==> src/rtl/cavlc_blk_end_ctrl_if.sv <==
// Block-level control/status bundle between the CAVLC decoder FSM and the end-of-block controller.
// The decoder side is the master; the controller answers with registered status only.
interface cavlc_blk_end_ctrl_if #(
   parameter int NUM_CH = 3,
   parameter int CNT_W  = 5,
   parameter int CH_W   = 2
);
   logic              mb_start;
   logic              blk_start;
   logic [CNT_W-1:0]  total_coeff;
   logic [CH_W-1:0]   ch_idx;
   logic              is_dc;
   logic              level_valid;
   logic              err_clear;
   logic              end_of_blk;
   logic              busy;
   logic [CNT_W-1:0]  coeff_remaining;
   logic [NUM_CH-1:0] dc_all_zero;
   logic              err;

   modport master (
      output mb_start, blk_start, total_coeff, ch_idx, is_dc, level_valid, err_clear,
      input  end_of_blk, busy, coeff_remaining, dc_all_zero, err
   );

   modport slave (
      input  mb_start, blk_start, total_coeff, ch_idx, is_dc, level_valid, err_clear,
      output end_of_blk, busy, coeff_remaining, dc_all_zero, err
   );
endinterface

==> src/rtl/cavlc_blk_end_ctrl.sv <==
// Counts down a block's TotalCoeff on level/run steps and pulses end_of_blk one cycle after the last one;
// all outputs registered (1-cycle latency), no backpressure: protocol violations only raise the sticky err.
module cavlc_blk_end_ctrl #(
   parameter int MAX_COEFF = 16,
   parameter int NUM_CH    = 3,
   parameter int CNT_W     = 5,
   parameter int CH_W      = 2
) (
   input logic              clk,
   input logic              reset,
   cavlc_blk_end_ctrl_if.slave bus
);

   typedef enum logic [1:0] {IDLE, COUNT, DONE} state_t;

   localparam logic [CNT_W-1:0] MAX_C = CNT_W'(MAX_COEFF);

   state_t            state_q, state_d;
   logic [CNT_W-1:0]  cnt_q, cnt_d;
   logic [NUM_CH-1:0] dc_q, dc_d;
   logic              err_q, err_d;

   logic              accept_blk;
   logic              blk_bad;
   logic              lv_bad;
   logic              tc_over;
   logic              ch_bad;
   logic [CNT_W-1:0]  tc_clamped;

   always_ff @(posedge clk or posedge reset) begin
      if (reset) begin
         state_q <= IDLE;
         cnt_q   <= '0;
         dc_q    <= '1;
         err_q   <= 1'b0;
      end else begin
         state_q <= state_d;
         cnt_q   <= cnt_d;
         dc_q    <= dc_d;
         err_q   <= err_d;
      end
   end

   always_comb begin
      state_d    = state_q;
      cnt_d      = cnt_q;
      dc_d       = bus.mb_start ? {NUM_CH{1'b1}} : dc_q;
      err_d      = bus.err_clear ? 1'b0 : err_q;

      // DONE accepts a new block exactly like IDLE so back-to-back blocks lose no cycle
      accept_blk = bus.blk_start && (state_q != COUNT);
      blk_bad    = bus.blk_start && (state_q == COUNT);
      lv_bad     = bus.level_valid && (state_q != COUNT);
      tc_over    = accept_blk && (bus.total_coeff > MAX_C);
      ch_bad     = accept_blk && (int'(bus.ch_idx) >= NUM_CH);
      tc_clamped = tc_over ? MAX_C : bus.total_coeff;

      case (state_q)
         COUNT: begin
            if (bus.level_valid) begin
               cnt_d = cnt_q - CNT_W'(1);
               if (cnt_q == CNT_W'(1)) begin
                  state_d = DONE;
               end
            end
         end
         default: begin
            state_d = IDLE;
            if (accept_blk) begin
               cnt_d   = tc_clamped;
               state_d = (tc_clamped == '0) ? DONE : COUNT;
            end
         end
      endcase

      // A clearing DC block overrides a simultaneous mb_start re-arm for its own channel only
      for (int c = 0; c < NUM_CH; c++) begin
         if (accept_blk && bus.is_dc && (bus.total_coeff != '0) && (int'(bus.ch_idx) == c)) begin
            dc_d[c] = 1'b0;
         end
      end

      if (blk_bad || lv_bad || tc_over || ch_bad) begin
         err_d = 1'b1;
      end
   end

   assign bus.end_of_blk      = (state_q == DONE);
   assign bus.busy            = (state_q == COUNT);
   assign bus.coeff_remaining = cnt_q;
   assign bus.dc_all_zero     = dc_q;
   assign bus.err             = err_q;

endmodule

==> src/flat_wrapper.sv <==
// flat-port wrapper written by rule: the top's interface ports become plain ports
module cavlc_blk_end_ctrl_flat 
#(
   parameter int MAX_COEFF = 16,
   parameter int NUM_CH    = 3,
   parameter int CNT_W     = 5,
   parameter int CH_W      = 2
)
  (clk, reset, bus_mb_start, bus_blk_start, bus_total_coeff, bus_ch_idx, bus_is_dc, bus_level_valid, bus_err_clear, bus_end_of_blk, bus_busy, bus_coeff_remaining, bus_dc_all_zero, bus_err);
  cavlc_blk_end_ctrl_if #(.NUM_CH(NUM_CH), .CNT_W(CNT_W), .CH_W(CH_W)) bus_i ();
  input logic clk;
  input logic reset;
  input wire logic [$bits(bus_i.mb_start)-1:0] bus_mb_start;
  input wire logic [$bits(bus_i.blk_start)-1:0] bus_blk_start;
  input wire logic [$bits(bus_i.total_coeff)-1:0] bus_total_coeff;
  input wire logic [$bits(bus_i.ch_idx)-1:0] bus_ch_idx;
  input wire logic [$bits(bus_i.is_dc)-1:0] bus_is_dc;
  input wire logic [$bits(bus_i.level_valid)-1:0] bus_level_valid;
  input wire logic [$bits(bus_i.err_clear)-1:0] bus_err_clear;
  output wire logic [$bits(bus_i.end_of_blk)-1:0] bus_end_of_blk;
  output wire logic [$bits(bus_i.busy)-1:0] bus_busy;
  output wire logic [$bits(bus_i.coeff_remaining)-1:0] bus_coeff_remaining;
  output wire logic [$bits(bus_i.dc_all_zero)-1:0] bus_dc_all_zero;
  output wire logic [$bits(bus_i.err)-1:0] bus_err;
  assign bus_i.mb_start = bus_mb_start;
  assign bus_i.blk_start = bus_blk_start;
  assign bus_i.total_coeff = bus_total_coeff;
  assign bus_i.ch_idx = bus_ch_idx;
  assign bus_i.is_dc = bus_is_dc;
  assign bus_i.level_valid = bus_level_valid;
  assign bus_i.err_clear = bus_err_clear;
  assign bus_end_of_blk = bus_i.end_of_blk;
  assign bus_busy = bus_i.busy;
  assign bus_coeff_remaining = bus_i.coeff_remaining;
  assign bus_dc_all_zero = bus_i.dc_all_zero;
  assign bus_err = bus_i.err;
  cavlc_blk_end_ctrl #(.MAX_COEFF(MAX_COEFF), .NUM_CH(NUM_CH), .CNT_W(CNT_W), .CH_W(CH_W)) u_core (.clk(clk), .reset(reset), .bus(bus_i));
endmodule
==> config.mk <==
export PLATFORM = ihp-sg13g2
export DESIGN_NAME = cavlc_blk_end_ctrl_flat
export DESIGN_NICKNAME = d
export VERILOG_FILES = /design/src/rtl/cavlc_blk_end_ctrl_if.sv /design/src/rtl/cavlc_blk_end_ctrl.sv /design/src/flat_wrapper.sv
export SDC_FILE = /design/constraint.sdc
export NUM_CORES = 1
export LEC_CHECK = 0
export BUFFER_PORTS_ARGS = -buffer_cell sg13g2_buf_2
export CAP_MARGIN = 40
export CORE_AREA = 20 20 83 86
export CTS_CLUSTER_SIZE = 8
export DETAILED_ROUTE_END_ITERATION = 12
export DIE_AREA = 0 0 103 106
export GPL_TIMING_DRIVEN = 1
export PLACE_DENSITY = 0.55
export SYNTH_ARGS = -nofsm -noshare
export SYNTH_HDL_FRONTEND = slang
export SYNTH_SLANG_ARGS = --single-unit
==> constraint.sdc <==
create_clock -name clk -period 0.9 [get_ports clk]
set_input_delay 0.09 -clock clk [delete_from_list [all_inputs] [get_ports clk]]
set_output_delay 0.09 -clock clk [all_outputs]
set_load 0.05 [all_outputs]
Word level (Yosys, flattened, before mapping)

Index checks and enable logic that the tools add are counted.

Equality and inequality tests: 8
Multipliers: 0
Divide/modulo/power cells: 0
Shift operators: 0
Muxes and demuxes: 15
Order comparisons: 2
Add/sub/neg operators: 1
Reduce and logical (&&, ||, !) cells: 23
Bitwise gates (word level): 0

Operators by type and width:

| operator                                                                | number |
|---|---|
| 5-bit 2-to-1 mux                                                        | 4 |
| 1-bit logical AND                                                       | 10 |
| 2-bit 2-to-1 mux                                                        | 5 |
| 2-bit nonzero test                                                      | 5 |
| 2-bit == test, second input constant                                    | 3 |
| 5-bit by 1-bit == test with 1-bit output, second input constant         | 1 |
| 5-bit > comparator, second input constant                               | 1 |
| 5-bit zero test                                                         | 1 |
| 1-bit 2-to-1 mux                                                        | 5 |
| 5-bit nonzero test                                                      | 1 |
| 5-bit by 1-bit subtractor with 5-bit output, second input constant      | 1 |
| 2-bit by 1-bit inequality test with 1-bit output, second input constant | 2 |
| 2-bit AND reduction                                                     | 2 |
| 1-bit logical OR                                                        | 3 |
| 3-bit 2-to-1 mux                                                        | 1 |
| 2-bit by 1-bit == test with 1-bit output, second input constant         | 1 |
| 2-bit greater-or-equal comparator, second input constant                | 1 |
| 2-bit zero test                                                         | 1 |
| 2-bit inequality test, second input constant                            | 1 |

Memories: 0
ROM bits: 0
Latch bits: 0
RAM bits: 0
Logic and storage cells: 55
Flip-flop bits (word level): 11

Logic depth before layout (Yosys ltp)

Gate-level depths: netlist of the first run.

Word-level depth: 8
Gate-level depth with buffers: 5
Mapped depth without buffers: 5

Least setup slack after synthesis of the first run

Ideal clock, no wire load.

Path kind: register -> register
Start point: register u_core.state_q[1]
End point: register u_core.err_q (netlist: u_core.bus.err)
Slack: -0.002 ns
Arrival: 0.775 ns
Stages on the path, launching flop included: 6
Cells stage by stage: dfrbpq_1 > nand2b_2 > inv_1 > a21o_1 > a221oi_1 > o21ai_1

Longest elaborated chain between the ends: 6

Ends and longest elaborated chain:

| element                                                | RTL line                 | RTL |
|---|---|---|
| start, declared                                        | cavlc_blk_end_ctrl.sv:18 | `state_t state_q, state_d;` |
| start signal, assigned                                 | cavlc_blk_end_ctrl.sv:37 | `state_q <= state_d;` |
| 2-bit by 1-bit == test with 1-bit output *             | -                        |  |
| via bus_busy                                           | flat_wrapper.sv:21       | `output wire logic [$bits(bus_i.busy)-1:0] bus_busy;` |
| 1-bit logical AND *                                    | cavlc_blk_end_ctrl.sv:52 | `blk_bad = bus.blk_start && (state_q == COUNT);` |
| 1-bit logical OR * (3 in a row)                        | cavlc_blk_end_ctrl.sv:83 | `if (blk_bad \|\| lv_bad \|\| tc_over \|\| ch_bad) begin` |
| 1-bit 2-to-1 mux or 2-bit nonzero test (tied branches) | -                        |  |
| end signal, assigned                                   | cavlc_blk_end_ctrl.sv:40 | `err_q <= err_d;` |
| end, declared                                          | cavlc_blk_end_ctrl.sv:21 | `logic err_q, err_d;` |

Mark *: on every way through the listed nets, which the timed path passes. The rest lies on a longest branch.
A chain may end at the register's enable or synchronous reset.

Worst setup path in the final report of the first run

Start point: register u_core.state_q[1]
End point: register u_core.cnt_q[3] (netlist: u_core.bus.coeff_remaining[3])

Longest elaborated chain between the ends: 6

Ends and longest elaborated chain:

| element                                          | RTL line                 | RTL |
|---|---|---|
| 2-bit by 1-bit inequality test with 1-bit output | cavlc_blk_end_ctrl.sv:51 | `accept_blk = bus.blk_start && (state_q != COUNT);` |
| 1-bit logical AND                                | cavlc_blk_end_ctrl.sv:51 |  |
| 1-bit logical AND                                | cavlc_blk_end_ctrl.sv:54 | `tc_over = accept_blk && (bus.total_coeff > MAX_C);` |
| 5-bit 2-to-1 mux                                 | cavlc_blk_end_ctrl.sv:56 | `tc_clamped = tc_over ? MAX_C : bus.total_coeff;` |
| 5-bit 2-to-1 mux                                 | cavlc_blk_end_ctrl.sv:69 | `if (accept_blk) begin` |
| 5-bit 2-to-1 mux                                 | cavlc_blk_end_ctrl.sv:58 | `case (state_q)` |
| end signal, assigned                             | cavlc_blk_end_ctrl.sv:38 | `cnt_q <= cnt_d;` |
| end, declared                                    | cavlc_blk_end_ctrl.sv:19 | `logic [CNT_W-1:0] cnt_q, cnt_d;` |

Several ways; a longest one is shown, not always the timed one. The select of a mux whose other input is x is not followed.

==> qor.yml, run 1 <==
run_status:
  status: "completed"
critical_path:
  critical_path_required_ps: 950
  crit_path_max_incr_delay_ps: 190
  critical_path_class: "register to register"
  reg2reg_depth: 5
  cp_slowest_cell: "dfrbpq_1"
  r2r_slack_ps: 40
  path_max_fanout: 6
  worstPathCellList: "nand2b_2 -> nor3_2 -> buf_2 -> and2_1 -> or3_1"
  cp-start-kind: "register"
  end_kind: "register"
  cp.arrival_ps: 920
  rr_startpoint: "u_core.state_q[1]"
  r2r_end: "u_core.bus.coeff_remaining[3]"
synth:
  synth_fp_nets: 85
  ys_seq_elements: 11
  synth_xor_area_share_pct: 0
  synth_common_cells: "dfrbpq_1 (11), inv_1 (10), nand2_1 (8), o21ai_1 (8), nor2b_1 (7)"
  postSynthCellCount: 71
  synth.mux.area_fraction_pct: 0
  synth_compound_area_share_pct: 14.42
  yosysSeqAreaShare_pct: 49.84
  synth_comb_area_leader: "simple AND/OR/NAND/NOR gates"
  synthFlopType: "dfrbpq_1"
  syn_area_per_cell_um2: 15.23
  synth_area_um2: 1081
  synthSimpleGateAreaFrac_pct: 29.87
  netlist.area_leader.share_pct: 49.84
  ys_warn_count: 1
  synthTopCellsByArea: "dfrbpq_1 (50%), o21ai_1 (6.7%), nor2b_1 (5.9%), nand2_1 (5.4%), inv_1 (5.0%)"
  yosys.area.top_type: "dfrbpq_1"
  yosysMostFrequentCell: "dfrbpq_1"
  synth_cell_type_count: 21
floorplan:
  design.die.area_um2: 10920
  fp.coreArea_um2: 3774
  die_height_um: 106
  tap_cells: 0
  rows: 16
  initial_core_util_pct: 28.65
  io-pin-count: 25
  die_w_um: 103
routing:
  drc: 0
  drt-initial-drc-count: 28
  vias: 602
  wl_per_cell_um: 22.54
  antenna_left: 0
  first_pass_iters: 3
  wl_mm: 2.502
  via_per_inst: 5.423
pwr:
  p_leak_nw: 149.3
  peakVddDrop_mv: 6.695
  p_per_area_nw_per_um2: 1324
hold_path:
  whs_endpoint: "u_core.bus.dc_all_zero[1]"
  min_from: "bus_mb_start"
  worstHoldPathCells: 2
  hold_class: "primary input to register"
final_layout:
  multiInputGateArea_um2: 482.6
  final_util_pct: 38.22
  layout-drive-gt1-share_pct: 30.63
  n_fill_cell: 256
  nNetsFinal: 126
  finalNonFillerCells: 111
  antenna_cells: 0
  seqCellArea_um2: 538.9
  area_growth_pct: 33.39
run:
  cap_violations: 0
timing:
  slew_violations: 0
  period_share_pct: 96.00
  finClkSkew_ps: 8.739
  setup_ws_ps: 36.01
  tns_ps: 0
  relSlewSlack_pct: 90.78
  finalHoldViolations: 0
  rsz0062_at_grt: "yes"
  setup_violations: 0
  fmax_mhz: 1157
  tightest_slew_ps: 231.1
  final.min_clock_period_ps: 864.0
  fanout_violations: 0
clock_tree:
  cts_tree: "done"
  cts-buffers-inserted: 3
  htree_levels: 1
  path_clk_slew_ps: 70
  clock_latency_ps: 170
  cts-root-buf: "buf_2"
  clk_path_buf_depth: 2
  cts_sinks: 11
grt:
  overflow: 0
  antenna_found_initial: 0
  grt_pass1_wl_mm: 3.902
  grt_max_degree: 8
  grt_pass1_vias: 612
  grt_usage_pct: 3.323
placement:
  dpl.hpwl_mm: 2.113
  placed_cells: 103
  gp_congestion: 0.5306
  port_buffers: 24
  dp_slack_ps: 30.35
-- worst max-delay path: cells and delay by family, from the launching register on --
kind | cells | cell delay, ps
buffers and inverters | 1 | 130
DFF | 1 | 190
and+or+nand+nor | 4 | 440
-- layer usage --
metal | part of all wire [%] | global-route usage [%] | wire (um) | vias up
Metal1 | - | - | - | 333
Metal5 | 0 | 0 | 0 | -
Metal3 | 44 | 5.332 | 1099 | 4
Metal2 | 56 | 8.414 | 1395 | 265
Metal4 | 0.28 | 0 | 7 | 0
-- metrics by stage --
stage	instance area (um2)	hold slack, ps	total power [mW]
CTS	1399	56.37	1.873
floorplan	1083	163.8	1.434
finish	1442	64.69	1.910
global placement	1361	244.9	1.688
detailed placement	1361	247.0	1.693
global route	1442	46.44	2.020
-- worst max-delay path by stage --
stage                                        from                             to  slack [ps]  depth (start not counted)
floorplan           u_core.bus.coeff_remaining[1]              u_core.state_q[1]          20                          4
global placement                u_core.state_q[1]                 u_core.bus.err          50                          6
detailed placement              u_core.state_q[1]                 u_core.bus.err          30                          6
CTS                             u_core.state_q[1]                       bus_busy          10                          4
global route                    u_core.state_q[1]  u_core.bus.coeff_remaining[3]         -20                          5
finish                          u_core.state_q[1]  u_core.bus.coeff_remaining[3]          40                          5
-- where the power goes --
part | total [mW] | internal, mW | switching, mW
registers | 0.924 | 0.855 | 0.0695
clock network | 0.176 | 0.0701 | 0.106
logic | 0.810 | 0.308 | 0.502
total | 1.91 | 1.23 | 0.677
-- registers in the layout, summed over array words and instances (netlist names) --
| register | count |
|---|---|
| u_core.bus.coeff_remaining | 5 |
| u_core.bus.dc_all_zero | 3 |
| u_core.state_q | 2 |
| u_core.bus.err | 1 |
-- area by class of cell --
type,count,area share [%]
Sequential cell,11,37.36
Multi-Input combinational cell,49,33.46
Timing Repair Buffer,37,23.02
Inverter,10,3.899
Clock buffer,3,1.887
Clock inverter,1,0.3774
-- placed cells by master, fill, tap and decap left out, drive strengths merged --
cell type / Yosys / routed
a21o: 1 / 1
a21oi: 1 / 1
a221oi: 2 / 2
a22oi: 3 / 3
and2: 3 / 3
and4: 1 / 1
buf: 1 / 40
dfrbpq: 11 / 11
inv: 10 / 11
nand2: 8 / 8
nand2b: 3 / 3
nand3: 1 / 1
nand4: 3 / 3
nor2: 1 / 1
nor2b: 7 / 7
nor3: 4 / 4
nor4: 2 / 2
o21ai: 8 / 8
or3: 1 / 1
-- cell families (layout without fill, tap and decap cells) --
| kind of cell | after synthesis | after routing |
|---|---|---|
| compound gates | 15 | 15 |
| buf+inv | 11 | 51 |
| flops | 11 | 11 |
| simple gates | 34 | 34 |
-- repair_timing --
| item | in CTS | in global routing |
|---|---|---|
| gates resized for setup | 1 | 3 |
| endpoints found under the setup margin | 1 | 8 |
| hold buffers | 0 | 0 |
| pin swaps | 0 | 1 |
| setup buffers | 0 | 4 |
(Power assumes the default switching activity.)
==> run 2: changes to the inputs <==
--- a/config.mk
+++ b/config.mk
@@ -13,6 +13,7 @@
 export DIE_AREA = 0 0 103 106
 export GPL_TIMING_DRIVEN = 1
 export PLACE_DENSITY = 0.55
+export RECOVER_POWER = 100
 export SYNTH_ARGS = -nofsm -noshare
 export SYNTH_HDL_FRONTEND = slang
 export SYNTH_SLANG_ARGS = --single-unit
==> constraint.sdc (replaced) <==
create_clock -name clk -period 1 [get_ports clk]
set_input_delay 0.1 -clock clk [delete_from_list [all_inputs] [get_ports clk]]
set_output_delay 0.1 -clock clk [all_outputs]
set_load 0.05 [all_outputs]
==> run 2 against run 1 <==
Effect of this change:
- utilization fell by 3.3 points
- non-clock buffer count fell by 11
- global-route usage down 0.19 points
- critical endpoint unchanged
- first-iteration DRC count increased by 21%
- final cell count decreased by 9.9%
- largest cell class unchanged
==> qor.yml, run 2 (synthesis results as in run 1) <==
final_layout:
  antenna_cells: 0
  design_area_um2: 1319
  area_growth_pct: 21.98
  layout_commonest_cell: "buf_2"
  mostFrequentLayoutCells: "buf_2 (17), buf_1 (12), inv_1 (11), dfrbpq_1 (11)"
  layout-drive-gt1-share_pct: 19.00
  largest_reg_flops: 5
  nNetsFinal: 115
pwr:
  internal_power_mw: 1.011
  p_sw_uw: 571.1
  comb_power_share_pct: 37.0
  clock_power_share_pct: 9.5
  peakVddDrop_mv: 4.071
  p_per_area_nw_per_um2: 1200
  p_leak_nw: 153.6
  p_sw_share_pct: 36.09
  seqPwrFrac_pct: 53.5
grt:
  use_metal3_pct: 4.312
  grt_pass1_vias: 572
  metal2_usage_pct: 8.920
  grt_use_metal4_pct: 0
  grt_usage_pct: 3.131
  overflow: 0
  grt_max_degree: 9
  grt_busiest_layer: "Metal2"
  grt_pass1_wl_mm: 3.636
  antenna_found_initial: 0
timing:
  final.min_clock_period_ps: 925.7
  fanout_violations: 0
  setup_violations: 0
  finClkSkew_ps: 7.734
  slew_violations: 0
  setup_ws_ps: 74.26
  finalHoldViolations: 0
  fmax_mhz: 1080
  tightest_slew_ps: 232.6
  tns_ps: 0
  relSlewSlack_pct: 90.72
  period_share_pct: 92.57
  rsz0062_at_grt: "no"
placement:
  place_area_um2: 1306
  port_buffers: 24
  gp_congestion: 0.5337
  dp_slack_ps: 102.7
  dpl.hpwl_mm: 1.957
clock_tree:
  path_clk_slew_ps: 70
  htree_levels: 1
  clk_path_buf_depth: 2
  cts_sinks: 11
  cts-root-buf: "buf_2"
  cts_tree: "done"
  cts-hold-fix-buffers: 0
  clock_latency_ps: 170
  post-cts-setup-buffers: 0
  cts-buffers-inserted: 3
  cts_resized: 0
floorplan:
  initial_core_util_pct: 28.65
  die_w_um: 103
  design.die.area_um2: 10920
  io-pin-count: 25
  tap_cells: 0
  fp.coreArea_um2: 3774
  rows: 16
  die_height_um: 106
hold_path:
  hold_class: "primary input to register"
  worstHoldPathCells: 2
  min_from: "bus_mb_start"
critical_path:
  end_kind: "register"
  cp.depth: 4
  startpoint: "u_core.state_q[1]"
  critical_path_required_ps: 1050
  cpLargestDelayFamily: "simple AND/OR/NAND/NOR gates"
  worstPathCellList: "nand2b_2 -> nor3_2 -> a221oi_1 -> or3_1"
  reg2reg_depth: 4
  cp_slowest_cell: "nor3_2"
  rr_startpoint: "u_core.state_q[1]"
  critPathBufInv: 0
  path_max_fanout: 8
  cp-endpoint: "u_core.bus.coeff_remaining[3]"
  cp.arrival_ps: 970
  critical_path_class: "register to register"
  r2r_slack_ps: 70
  r2r_end: "u_core.bus.coeff_remaining[3]"
  cp-start-kind: "register"
  crit_path_max_incr_delay_ps: 200
routing:
  wl_per_cell_um: 23.09
  drt-initial-drc-count: 34
  vias: 548
  drc: 0
  first_pass_iters: 4
  antenna_left: 0
  wl_mm: 2.309
  via_per_inst: 5.480
run_status:
  status: "completed"
run:
  cap_violations: 0
[run 2: cell count changes in the layout (fill, tap and decap cells not counted), sizes merged]
cell	previous run	this run
buf	40	29
[run 2: worst min-delay path by stage]
stage	to	slack (ps)
floorplan	u_core.bus.dc_all_zero[1]	170
global placement	u_core.bus.dc_all_zero[2]	250
detailed placement	u_core.bus.dc_all_zero[1]	260
CTS	u_core.bus.dc_all_zero[1]	70
global route	u_core.bus.dc_all_zero[1]	80
finish	u_core.bus.dc_all_zero[1]	80
[run 2: routing by layer]
metal   wire (um)  part of all wire, %
Metal3        955                   41
Metal2       1341                   58
Metal4         12                 0.52
Metal5          0                    0
[run 2: per-stage QoR]
stage / total power [mW] / hold WS, ps / cells / utilization (%)
floorplan: 1.288 / 173.8 / 71 / -
global placement: 1.479 / 254.9 / 96 / 34.62
detailed placement: 1.478 / 257.3 / 96 / 34.62
CTS: 1.626 / 72.79 / 100 / 35.48
global route: 1.665 / 75.98 / 100 / 34.95
finish: 1.583 / 75.44 / 100 / 34.95
[run 2: layout make-up]
type | count | area (um2)
Sequential cell | 11 | 538.9
Inverter | 10 | 54.43
Clock inverter | 1 | 5.443
Clock buffer | 3 | 27.22
Multi-Input combinational cell | 49 | 479.0
Fill cell | 270 | 2455
Timing Repair Buffer | 26 | 214.1
[run 2: power groups by stage]
stage	sequential, mW	clock [mW]	combinational, mW
2_1_floorplan	1.01	0	0.276
3_3_place_gp	0.858	0	0.621
3_5_place_dp	0.860	0	0.618
4_1_cts	0.849	0.156	0.621
5_1_grt	0.860	0.170	0.634
6_report	0.846	0.150	0.586
==> run 3: changes to the inputs <==
==> constraint.sdc (replaced) <==
create_clock -name clk -period 1 [get_ports clk]
set_input_delay 0.2 -clock clk [delete_from_list [all_inputs] [get_ports clk]]
set_output_delay 0.2 -clock clk [all_outputs]
set_load 0.05 [all_outputs]
==> run 3 against run 2 <==
Effect of this change:
- final cell count is 2.0% higher
- hold slack better by 110 ps
- fmax is 0.25% higher
- clock skew is 7.2 ps lower
- non-clock buffer count is 2 higher
- flip-flop and latch count stayed put
- sequential power is 0.5% higher
- critical path depth is 1 higher
- final area is 1.7% higher
- global-route usage is 0.087 points higher
- worst setup slack better by 2.3 ps
- via count is 3.6% higher
- critical path type unchanged
- critical endpoint is now u_core.bus.coeff_remaining[4]
==> qor.yml, run 3 (synthesis results as in run 1) <==
run_status:
  status: "completed"
final_layout:
  n_fill_cell: 265
  layout-drive-gt1-share_pct: 19.61
  design_area_um2: 1341
  antenna_cells: 0
  area_growth_pct: 23.99
  largest_reg_flops: 5
  nNetsFinal: 117
  mostFrequentLayoutCells: "buf_2 (15), buf_1 (15), dfrbpq_1 (11)"
placement:
  dp_slack_ps: 55.70
  port_buffers: 24
  dpl.hpwl_mm: 1.983
  place_area_um2: 1321
  gp_congestion: 0.5330
clock_tree:
  cts-hold-fix-buffers: 0
  cts_sinks: 11
  clock_latency_ps: 160
  cts-root-buf: "buf_2"
  htree_levels: 1
  post-cts-setup-buffers: 0
  path_clk_slew_ps: 60
  clk_path_buf_depth: 2
  cts-buffers-inserted: 3
  cts_resized: 0
  cts_tree: "done"
floorplan:
  tap_cells: 0
  rows: 16
  io-pin-count: 25
  initial_core_util_pct: 28.65
  design.die.area_um2: 10920
  fp.coreArea_um2: 3774
  die_w_um: 103
  die_height_um: 106
routing:
  wl_per_cell_um: 23.07
  via_per_inst: 5.569
  drc: 0
  drt-initial-drc-count: 30
  route.metal4.wl_um: 19
  drt-metal2-wl_mm: 1.324
  antenna_left: 0
  first_pass_iters: 4
  wl_metal3_mm: 1.009
  wl_mm: 2.353
  vias: 568
critical_path:
  end_kind: "register"
  critical_path_required_ps: 1040
  cp-start-kind: "register"
  cp.arrival_ps: 960
  path_max_fanout: 7
  reg2reg_depth: 5
  critical_path_class: "register to register"
timing:
  tns_ps: 0
  finalHoldViolations: 0
  setup_ws_ps: 76.60
  slew_violations: 0
  rsz0062_at_grt: "no"
  final.min_clock_period_ps: 923.4
  tightest_slew_ps: 223.7
  setup_violations: 0
  fmax_mhz: 1083
  fanout_violations: 0
  relSlewSlack_pct: 91.08
  period_share_pct: 92.34
  finClkSkew_ps: 0.4931
grt:
  overflow: 0
  grt_usage_pct: 3.217
  antenna_found_initial: 0
  grt_pass1_vias: 592
  grt_max_degree: 8
  grt_pass1_wl_mm: 3.700
pwr:
  p_per_area_nw_per_um2: 1200
  p_leak_nw: 153.6
  peakVddDrop_mv: 7.433
run:
  cap_violations: 0
hold_path:
  worstHoldPathCells: 2
  hold_class: "primary input to register"
## run 3: where the power goes
part           internal (mW)  total [mW]  switching [mW]
logic                  0.196       0.608           0.412
registers              0.771       0.850          0.0793
clock network         0.0629       0.151          0.0879
## run 3: path summary, 6_finish.rpt
kind                                           startpoint                             to  slack, ps
worst min-delay path                         bus_mb_start      u_core.bus.dc_all_zero[2]        180
worst max register to register          u_core.state_q[1]  u_core.bus.coeff_remaining[4]         80
worst max-delay path                    u_core.state_q[1]  u_core.bus.coeff_remaining[4]         80
min in group asynchronous                           reset              u_core.state_q[0]        340
max in group asynchronous                           reset                 u_core.bus.err        410
worst min register to register  u_core.bus.dc_all_zero[0]      u_core.bus.dc_all_zero[0]        300
## run 3: critical path: stages, from the launching register on
cell and delay (ps):
dfrbpq_1 190, nand2b_2 150, nor3_2 210, buf_1 130, a22oi_1 60, o21ai_1 50
## run 3: stage by stage
stage / total power, mW / instances / utilization (%) / hold WS [ps]
6_report: 1.609 / 102 / 35.53 / 180.6
5_1_grt: 1.697 / 102 / 35.53 / 165.9
4_1_cts: 1.640 / 102 / 35.87 / 174.9
3_5_place_dp: 1.490 / 98 / 35.00 / 291.2
3_3_place_gp: 1.491 / 98 / 35.00 / 286.0
2_1_floorplan: 1.288 / 71 / - / 273.8
## run 3: final cells by class
cell class	instances	area, um2	area share [%]
Timing Repair Buffer	28	232.2	17.32
Inverter	10	56.25	4.195
Clock buffer	3	27.22	2.030
Multi-Input combinational cell	49	480.8	35.86
Clock inverter	1	5.443	0.4060
Sequential cell	11	538.9	40.19
## run 3: per-layer routing
layer   GRT usage [%]  vias to the layer above  share of wire (%)
Metal4              0                        0               0.81
Metal3          4.674                        8                 43
Metal1              -                      315                  -
Metal5              0                        -                  0
Metal2          8.828                      245                 56
